<file path="config.mk">
export PLATFORM = ihp-sg13g2
export DESIGN_NAME = load_data_extender
export DESIGN_NICKNAME = d
export VERILOG_FILES = /design/src/rtl/load_data_extender.sv
export SDC_FILE = /design/constraint.sdc
export NUM_CORES = 1
export LEC_CHECK = 0
export BUFFER_PORTS_ARGS = -buffer_cell sg13g2_buf_1
export CORE_UTILIZATION = 45
export DETAILED_ROUTE_END_ITERATION = 10
export PLACE_DENSITY = 0.84
export REMOVE_ABC_BUFFERS = 1
export SYNTH_ARGS = -nofsm -noshare
export SYNTH_HDL_FRONTEND = slang
export SYNTH_SLANG_ARGS = --single-unit
</file>
<file path="constraint.sdc">
create_clock -name clk -period 1 [get_ports clk]
set_input_delay 0.1 -clock clk [delete_from_list [all_inputs] [get_ports clk]]
set_output_delay 0.1 -clock clk [all_outputs]
set_load 0.05 [all_outputs]
</file>
<file path="src/rtl/load_data_extender.sv">
// Load-path sign/zero extension: picks the byte/halfword lane of a little-endian
// memory word by byte offset and extends it to 32 bits, optionally registered.
module load_data_extender #(
  parameter bit REG_OUT = 1'b1
) (
  input  logic        clk,
  input  logic        rst,
  input  logic [7:0]  in8,
  input  logic [15:0] in16,
  input  logic        EXTOp,
  output logic [31:0] ext8_out,
  output logic [31:0] ext16_out,
  input  logic        valid_in,
  input  logic [1:0]  MemOp,
  input  logic [31:0] word_in,
  input  logic [1:0]  byte_off,
  output logic        valid_out,
  output logic [31:0] out32,
  output logic        misalign
);

  typedef struct packed {
    logic [31:0] data;
    logic        misalign;
  } ld_rsp_t;

  function automatic logic [31:0] ext8(input logic [7:0] v, input logic sext);
    return sext ? {{24{v[7]}}, v} : {24'b0, v};
  endfunction

  function automatic logic [31:0] ext16(input logic [15:0] v, input logic sext);
    return sext ? {{16{v[15]}}, v} : {16'b0, v};
  endfunction

  assign ext8_out  = ext8(in8, EXTOp);
  assign ext16_out = ext16(in16, EXTOp);

  logic [7:0]  lane8;
  logic [15:0] lane16;
  ld_rsp_t     rsp;

  always_comb begin
    lane8 = word_in[7:0];
    case (byte_off)
      2'd1:    lane8 = word_in[15:8];
      2'd2:    lane8 = word_in[23:16];
      2'd3:    lane8 = word_in[31:24];
      default: lane8 = word_in[7:0];
    endcase
    lane16 = byte_off[1] ? word_in[31:16] : word_in[15:0];
  end

  // Word loads (and the reserved 2'b11 encoding) bypass offset and EXTOp
  // entirely so X on those inputs cannot leak into the result.
  always_comb begin
    rsp.data     = word_in;
    rsp.misalign = 1'b0;
    case (MemOp)
      2'b00: rsp.data = ext8(lane8, EXTOp);
      2'b01: begin
        if (byte_off[0]) begin
          rsp.data     = 32'h0;
          rsp.misalign = 1'b1;
        end else begin
          rsp.data = ext16(lane16, EXTOp);
        end
      end
      default: rsp.data = word_in;
    endcase
  end

  generate
    if (REG_OUT) begin : g_reg
      logic [31:0] out32_q, out32_d;
      logic        misalign_q, misalign_d;
      logic        valid_q, valid_d;

      always_comb begin
        out32_d    = out32_q;
        misalign_d = misalign_q;
        valid_d    = valid_in;
        if (valid_in) begin
          out32_d    = rsp.data;
          misalign_d = rsp.misalign;
        end
      end

      always_ff @(posedge clk) begin
        if (rst) begin
          out32_q    <= 32'h0;
          misalign_q <= 1'b0;
          valid_q    <= 1'b0;
        end else begin
          out32_q    <= out32_d;
          misalign_q <= misalign_d;
          valid_q    <= valid_d;
        end
      end

      assign out32     = out32_q;
      assign misalign  = misalign_q;
      assign valid_out = valid_q;
    end else begin : g_comb
      assign out32     = rsp.data;
      assign misalign  = rsp.misalign;
      assign valid_out = valid_in;
    end
  endgenerate

endmodule

</file>
Word-level counts from Yosys, hierarchy flattened
Index checks and enable logic that the tools add are counted.
Word-level totals
  word-level logic and storage cells: 18
  bits in registers: 34
  input port bits: 64
  output and inout port bits: 98
Cells by class
  reduce and logical (&&, ||, !) cells: 1
  multiplexer cells: 10
  equal/unequal tests: 4
Operators by type and width (count)
  $mux 32: 5
  $pmux 32 s2: 1
  $pmux 8 s3: 1
  $mux 16: 1
  $eq 2x1->1 const B: 2
  $eq 2x2->1 const B: 2
  $logic_not 2->1: 1
  $mux 1: 2

Logic depth before layout (Yosys ltp)
Gate-level depths: netlist of run 1.
  word-level depth: 4
  depth in mapped cells: 7

Worst setup path after synthesis of run 1
No wires, ideal clock.
  path kind: input to register
  start: input byte_off[1]
  end: register g_reg.out32_q[22], in the netlist out32[22]
  stages: 7
  slack: 120 ps
  arrival: 755 ps
  path buffers: 3
  path through: buf_8 mux2_1 a221oi_1 a21o_1 buf_8 buf_16 a21oi_2
Between the ends
  word-level cells in the longest chain between the ends: 4
  elaborated cells between the ends (all ways): 9
Ends and longest elaborated chain
  start, declared: line 16  | input logic [1:0] byte_off,
  $eq 2x2->1 (tied with other cells): line 44  | case (byte_off)
  $pmux 8 s3 or $mux 32 (tied branches): line 44, 32
  $mux 32, on equally long branches: line 28, 61
  $pmux 32 s2 (*): line 58  | case (MemOp)
  end signal, assigned: line 94  | out32_q <= out32_d;
  end, declared: line 74  | logic [31:0] out32_q, out32_d;
Mark *: on every way between the ends. The rest lies on a longest branch, timed or not.
A chain may end at the register's enable or synchronous reset.

Worst setup path in the final report of run 1
  start: input EXTOp
  end: output ext8_out[9]
Between the ends
  word-level cells in the longest chain between the ends: 1
Ends and longest elaborated chain
  start, declared: line 10  | input logic EXTOp,
  $mux 32: line 28  | return sext ? {{24{v[7]}}, v} : {24'b0, v};
  end, declared: line 11  | output logic [31:0] ext8_out,
Every way passes these cells.

==> out/qor.yml, run 1 <==
status: "finished clean"
die_x_um: 129
crit_path_end_kind: "output port"
p_leak_uw: 0.240
grt_max_degree: 9
area_growth_pct: 25.7
synth_common_cells: "77 x buf_1, 34 x dfrbpq_1, 33 x o21ai_1, 29 x a21oi_1, 18 x nand2_1"
nets: 463
fin_ws_ns: 0.106
setup_violations: 0
cts_tree: "done"
port_buffers: 117
grt.total_usage_pct: 9.23
synth_warnings: 1
crit_top_cell: "buf_1"
antenna_left: 0
crit_slowest_cell: "buf_1"
rsz0062_at_grt: "false"
vias_per_cell: 5.60
finClkSkew_ns: 0
slew_headroom_pct: 90.2
fillers: 481
cts_buffer_depth: 2
yosys.area.top_type: "dfrbpq_1"
ys_types: 25
wl_um: 11400
syn_area_per_cell_um2: 14.6
tightest_slew_ns: 0.245
criticalPathCategory: "input port to output port"
hp-class: "input port to flip-flop"
finalHoldViolCount: 0
post-place-ws_ns: -0.101
cp.arrival_ns: 0.79
drt_first_pass_iters: 4
slew_viol_final: 0
path_cells: "buf_1 -> and2_1 -> buf_8 -> buf_1 -> buf_1"
synth_cells: 270
placedCellCount: 388
maxCapViolCount: 0
via_count: 2255
antenna_cells: 0
dpl.hpwl_um: 9490
cts_buffers: 9
p_per_area_nw_per_um2: 693
cp_max_fo: 8
synth_flop_cell: "dfrbpq_1"
finalCritPeriodShare_pct: 89.4
yosysSeqAreaShare_pct: 42.1
r2r_end: "out32[3]"
reg2reg_depth: 2
startpoint: "EXTOp"
drv_fanout: 0
cts_root_buf: "buf_4"
crit_end: "ext8_out[9]"
die_y_um: 129
peakVddDrop_uv: 18700
drt-initial-drc-count: 223
hold_buffers: 0
cts_resized: 0
final_cells: 403
cts_sinks: 34
clk_pin_slew_worst_paths_ns: 0.04
ys_ff_latch: 34
slowest_delay_ns: 0.24
core-area_um2: 8450
start_kind: "input port"
dieArea_um2: 16600
post-cts-setup-buffers: 0
overflow: 0
ios: 162
grt_first_pass_wirelength_um: 16300
clock_latency_ns: 0.22
drc_errors: 0
initial_core_util_pct: 46.8
antenna_found_initial: 0
max_freq_mhz: 1120
synthesis.area_um2: 3950
cts_htree_levels: 3
drive_above_1_share_pct: 7.94
grt_pass1_vias: 2310
tap_cells: 0
period_needed_ns: 0.894
ys_top_cells_by_area: "dfrbpq_1 42%, buf_1 14%, o21ai_1 7.6%"
r2r_setup_slack_ns: 0.51
std_cell_rows: 24
place_congestion: 0.510
hold_path.startpoint: "rst"
crit_required_ns: 0.90
worstReg2RegStart: "out32[3]"
yosysMostFrequentCell: "buf_1"
wl_per_cell_um: 28.2
synth_top_area_share_pct: 42.1
cells in the final DEF (no fill, tap or decap), types with 5 or more instances in the layout:
| cell | count |
|---|---|
| o21ai_1 | 33 |
| nand2_1 | 18 |
| mux2_1 | 7 |
| a22oi_1 | 10 |
| inv_1 | 11 |
| buf_4 | 10 |
| buf_1 | 155 |
| dfrbpq_1 | 34 |
| and2_1 | 5 |
| a221oi_1 | 9 |
| tiehi | 34 |
| a21oi_2 | 10 |
| nand3b_1 | 6 |
| nand2b_1 | 7 |
| buf_2 | 8 |
| a21oi_1 | 29 |
cells by family (layout without fill, tap and decap cells):
logic type / after synthesis / count (layout) / synth area share, %
AOI/OAI and AO/OA: 93 / 93 / 24.6
DFF: 34 / 34 / 42.1
muxes: 9 / 9 / 5.14
buffers and inverters: 87 / 187 / 17.6
and+or+nand+nor: 46 / 46 / 10.3
other: 1 / 34 / 0.184
critical path, delay by kind of cell:
kind	cells	cell delay, ns
buffers and inverters	4	0.55
AND/OR/NAND/NOR	1	0.15
layout make-up:
class	count	area, um2	share of cell area (%)
multi-input cells	148	1580	31.9
flip-flops and latches	34	1670	33.5
repair buffers	167	1280	25.8
tie cells	34	247	4.97
inverters	5	27.2	0.548
clock buffers	9	131	2.63
clock inverters	6	32.7	0.657
registers in the layout (all words and copies together), names as in the netlist:
register   flops
misalign       1
valid_out      1
out32         32
stage by stage:
step / total power [uW] / utilization, % / setup TNS, ns / area (um2) / hold slack [ns]
global placement: 2740 / 56.7 / -0.269 / 4790 / 0.202
CTS: 3460 / 58.8 / 0 / 4970 / 0.0119
detailed placement: 2760 / 56.9 / -1.01 / 4810 / 0.202
global route: 3590 / 58.8 / 0 / 4970 / 0.00672
floorplan: 2450 / - / -85.84 / 3520 / 0.153
finish: 3450 / 58.8 / 0 / 4970 / 0.0216
where the power goes:
group / internal, uW / switching, uW
Sequential: 1940 / 29.2
Clock: 348 / 354
Combinational: 215 / 558
how the worst min path moves through the flow:
stage                        end  slack, ns  depth (start not counted)
floorplan               misalign       0.15                          1
global placement    ext16_out[0]       0.20                          0
detailed placement  ext16_out[0]       0.20                          0
CTS                    valid_out       0.01                          2
global route           valid_out      0.007                          2
finish                 valid_out       0.02                          2
metal layers:
layer / GRT usage [%] / routed length [um] / vias up / part of all wire, %
Metal1: - / - / 1134 / -
Metal2: 24.5 / 6340 / 1047 / 56
Metal3: 13.7 / 4630 / 74 / 41
Metal4: 0.0289 / 389 / 0 / 3.4
Metal5: 0 / 0 / - / 0
Power figures use the tool's default switching activity.
==> inputs of run 2 (changes only) <==
Settings changed: GPL_TIMING_DRIVEN set to 0, SLEW_MARGIN set to 20.
==> out/qor.yml, run 2 (same netlist as run 1, synthesis figures left out) <==
status: "finished clean"
period_needed_ns: 0.977
cts_htree_levels: 3
netSwitchingFraction_pct: 27.1
antenna_left: 0
startpoint: "MemOp[0]"
rsz0062_at_grt: "true"
largest_reg_flops: 32
slew_headroom_pct: 90.6
slowest_delay_ns: 0.27
path_cells: "buf_1 -> mux4_1 -> a221oi_1 -> a21o_2 -> buf_8 -> buf_8 -> a21oi_1"
max_freq_mhz: 1020
p_total_uw: 3440
cp.arrival_ns: 1.08
clk_pin_slew_worst_paths_ns: 0.04
setup_tns_ns: 0
wl_metal2_um: 6150
crit_path_end_kind: "flip-flop"
power_frac_clock_pct: 20.1
grt.total_usage_pct: 9.03
antenna_cells: 0
maxCapViolCount: 0
area_growth_pct: 23.3
p_per_area_nw_per_um2: 705
wl_metal4_um: 388
core-area_um2: 8450
finClkSkew_ns: 0
cts_buffers: 9
crit_top_cell: "buf_8"
wl_um: 11300
nets: 441
std_cell_rows: 24
tap_cells: 0
grt_first_pass_wirelength_um: 15900
worstReg2RegStart: "out32[17]"
cp_max_fo: 8
hp-class: "input port to flip-flop"
antenna_found_initial: 0
combPwrFrac_pct: 22.6
clock_latency_ns: 0.22
grt_max_degree: 25
peakVddDrop_uv: 5740
finalCritPeriodShare_pct: 97.7
die_x_um: 129
crit_slowest_cell: "mux4_1"
hold_path.startpoint: "rst"
initial_core_util_pct: 46.8
p_seq_share_pct: 57.3
p_sw_uw: 932
overflow: 0
layout_commonest_cell: "buf_1"
crit_required_ns: 1.10
worst-path-buf-inv: 3
slew_viol_final: 0
intPower_uw: 2510
ios: 162
drive_above_1_share_pct: 11.0
metal3WireLength_um: 4800
p_leak_uw: 0.245
criticalPathCategory: "input port to flip-flop"
via_count: 2224
place_congestion: 0.509
final_cell_mix: "125 x buf_1, 34 x dfrbpq_1, 34 x tiehi"
die_y_um: 129
cts_tree: "done"
drc_errors: 0
grt_pass1_vias: 2245
dieArea_um2: 16600
port_buffers: 117
setup_violations: 0
cts_buffer_depth: 2
drv_fanout: 0
fillers: 484
crit_family: "compound AO/OA/AOI/OAI gates"
drt_first_pass_iters: 4
vias_per_cell: 5.84
cts_sinks: 34
cts_root_buf: "buf_4"
finalHoldViolCount: 0
drt-initial-drc-count: 158
dpl.hpwl_um: 8940
start_kind: "input port"
tightest_slew_ns: 0.236
wl_per_cell_um: 29.8
[run 2: changes by cell type in the layout (fill, tap and decap cells not counted), sizes merged]
cell	before	now
buf	176	154
[run 2: area by class of cell]
| cell class | count | area (um2) | share of cell area, % |
|---|---|---|---|
| multi-input combinational | 148 | 1590 | 32.6 |
| clock inverter | 6 | 32.7 | 0.670 |
| sequential | 34 | 1670 | 34.2 |
| inverter | 5 | 27.2 | 0.558 |
| clock buffer | 9 | 131 | 2.68 |
| tie | 34 | 247 | 5.06 |
| timing repair buffer | 145 | 1180 | 24.2 |
[run 2: power groups by stage]
| stage | Clock (uW) | Combinational (uW) | Sequential (uW) |
|---|---|---|---|
| global placement | 0 | 700 | 1990 |
| CTS | 709 | 761 | 1970 |
| floorplan | 0 | 316 | 2130 |
| global route | 773 | 830 | 1970 |
| finish | 692 | 776 | 1970 |
| detailed placement | 0 | 732 | 1990 |
[run 2: worst register-to-register path: stages (launching register included)]
cell and delay, ns:
dfrbpq_1 0.19, o21ai_1 0.08, a21oi_1 0.09
[run 2: what timing repair did]
item / CTS / global route
hold buffers: 0 / 0
setup buffers: 1 / 0
setup endpoints to repair: 23 / 25
pin swaps: 1 / 0
resized for setup: 20 / 12
[run 2: worst paths after layout]
check         endpoint  slack (ns)  cells after the start
min          valid_out        0.03                      2
min reg2reg   misalign        0.31                      2
max reg2reg  out32[17]        0.52                      2
max          out32[17]        0.02                      7
[run 2: metal layers]
layer   global-route usage (%)  share of wire [%]
Metal2                    22.7                 54
Metal3                    14.4                 42
Metal4                       0                3.4
Metal5                       0                  0
[run 2: per-stage QoR]
stage	instance area [um2]	cells	util [%]	hold WS [ns]	setup slack, ns
2_1_floorplan	3520	221	-	0.153	-2.59
3_3_place_gp	4370	338	51.8	0.202	-0.881
3_5_place_dp	4550	363	53.9	0.202	-0.864
4_1_cts	4800	375	56.8	0.0213	0.00559
5_1_grt	4870	381	57.7	0.00948	-0.0424
6_report	4870	381	57.7	0.0302	0.0226
==> inputs of run 3 (changes only) <==
Settings changed: CORE_UTILIZATION 45 to 38, PLACE_DENSITY 0.84 to 0.73.
==> out/qor.yml, run 3 (same netlist as run 1, synthesis figures left out) <==
peakVddDrop_uv: 4950
hold_path.startpoint: "rst"
cp_max_fo: 8
path_cells: "buf_1 -> and2_1 -> buf_1 -> buf_1 -> buf_1"
overflow: 0
cts_sinks: 34
finalHoldViolCount: 0
reg2reg_depth: 2
die_y_um: 137
cts_root_buf: "buf_4"
initial_core_util_pct: 39.7
multi_input_area_um2: 1590
finalCritPeriodShare_pct: 99.4
via_count: 2249
die_x_um: 137
cts_buffers: 9
wl_um: 12000
drt_first_pass_iters: 4
setup_violations: 0
area_growth_pct: 25.8
fin_ws_ns: 0.00552
nets: 454
clk_pin_slew_worst_paths_ns: 0.05
ios: 162
crit_slowest_cell: "buf_1"
grt.total_usage_pct: 8.47
max_freq_mhz: 1010
place_congestion: 0.531
grt_pass1_vias: 2308
placedCellCount: 362
hold_buffers: 0
slew_viol_final: 0
rsz0062_at_grt: "true"
fillers: 625
final_cells: 394
layout_commonest_cell: "buf_1"
worstHoldEndpoint: "valid_out"
tap_cells: 0
drv_fanout: 0
p_total_uw: 3470
drc_errors: 0
dpl.hpwl_um: 9250
cts_htree_levels: 3
port_buffers: 117
std_cell_rows: 26
dpl-instance-area_um2: 4550
cp.arrival_ns: 0.89
post-place-ws_ns: -0.999
criticalPathCategory: "input port to output port"
hp-class: "input port to flip-flop"
grt_max_degree: 25
final_cell_mix: "126 x buf_1, 34 x dfrbpq_1, 34 x tiehi"
crit_top_cell: "buf_1"
start_kind: "input port"
setup_tns_ns: 0
crit_path_end_kind: "output port"
antenna_found_initial: 0
hold-path-cell-count: 2
r2r_setup_slack_ns: 0.50
period_needed_ns: 0.994
metal3WireLength_um: 4890
wl_metal4_um: 452
regArea_um2: 1670
antenna_left: 0
finClkSkew_ns: 0
p_per_area_nw_per_um2: 698
worstReg2RegStart: "misalign"
core-area_um2: 9950
slew_headroom_pct: 90.3
grt_first_pass_wirelength_um: 17400
maxCapViolCount: 0
status: "finished clean"
antenna_cells: 0
tightest_slew_ns: 0.242
cts_buffer_depth: 2
clock_latency_ns: 0.22
dieArea_um2: 18800
r2r_end: "misalign"
p_leak_uw: 0.329
wl_per_cell_um: 30.4
vias_per_cell: 5.71
drive_above_1_share_pct: 13.5
fin_area_um2: 4970
drt-initial-drc-count: 110
slowest_delay_ns: 0.25
largest_reg_flops: 32
cts_tree: "done"
wl_metal2_um: 6620
crit_required_ns: 0.90
run 3: stage by stage:
step | util (%) | hold slack [ns]
after floorplan | - | 0.153
final | 50.0 | 0.0364
after global routing | 50.0 | 0.0212
after detailed placement | 45.7 | 0.202
after CTS | 48.9 | 0.00902
after global placement | 43.9 | 0.202
run 3: layout make-up:
type,count,area share (%)
Multi-Input combinational cell,148,31.9
Tie cell,34,4.96
Clock inverter,6,0.657
Sequential cell,34,33.5
Timing Repair Buffer,158,25.8
Inverter,5,0.547
Clock buffer,9,2.63
run 3: power by group:
group / switching (uW) / internal [uW]
Sequential: 27.8 / 1940
Combinational: 570 / 229
Clock: 356 / 348
Total: 954 / 2520
run 3: layer usage:
layer   share of wire [%]  up-vias  GRT usage [%]
Metal1                  -     1118              -
Metal2                 55     1063           22.8
Metal3                 41       68           12.4
Metal4                3.8        0              0
Metal5                  0        -              0
run 3: worst max-delay path by stage:
| stage | startpoint | to | depth (start not counted) |
|---|---|---|---|
| final | EXTOp | ext16_out[20] | 5 |
| after global routing | EXTOp | ext16_out[20] | 5 |
| after CTS | byte_off[1] | out32[13] | 7 |
| after detailed placement | byte_off[1] | out32[17] | 9 |
| after global placement | valid_in | out32[18] | 5 |
| after floorplan | in8[7] | ext8_out[10] | 1 |
run 3: what timing repair did:
item	in CTS	in global routing
pin swaps	1	1
gates resized for setup	15	22
endpoints found under the setup margin	25	49
setup buffers	10	3
gates cloned	0	0
run 3: critical path, delay by kind of cell:
| kind | cells | cell delay [ns] |
|---|---|---|
| buf+inv | 4 | 0.67 |
| simple gates | 1 | 0.13 |
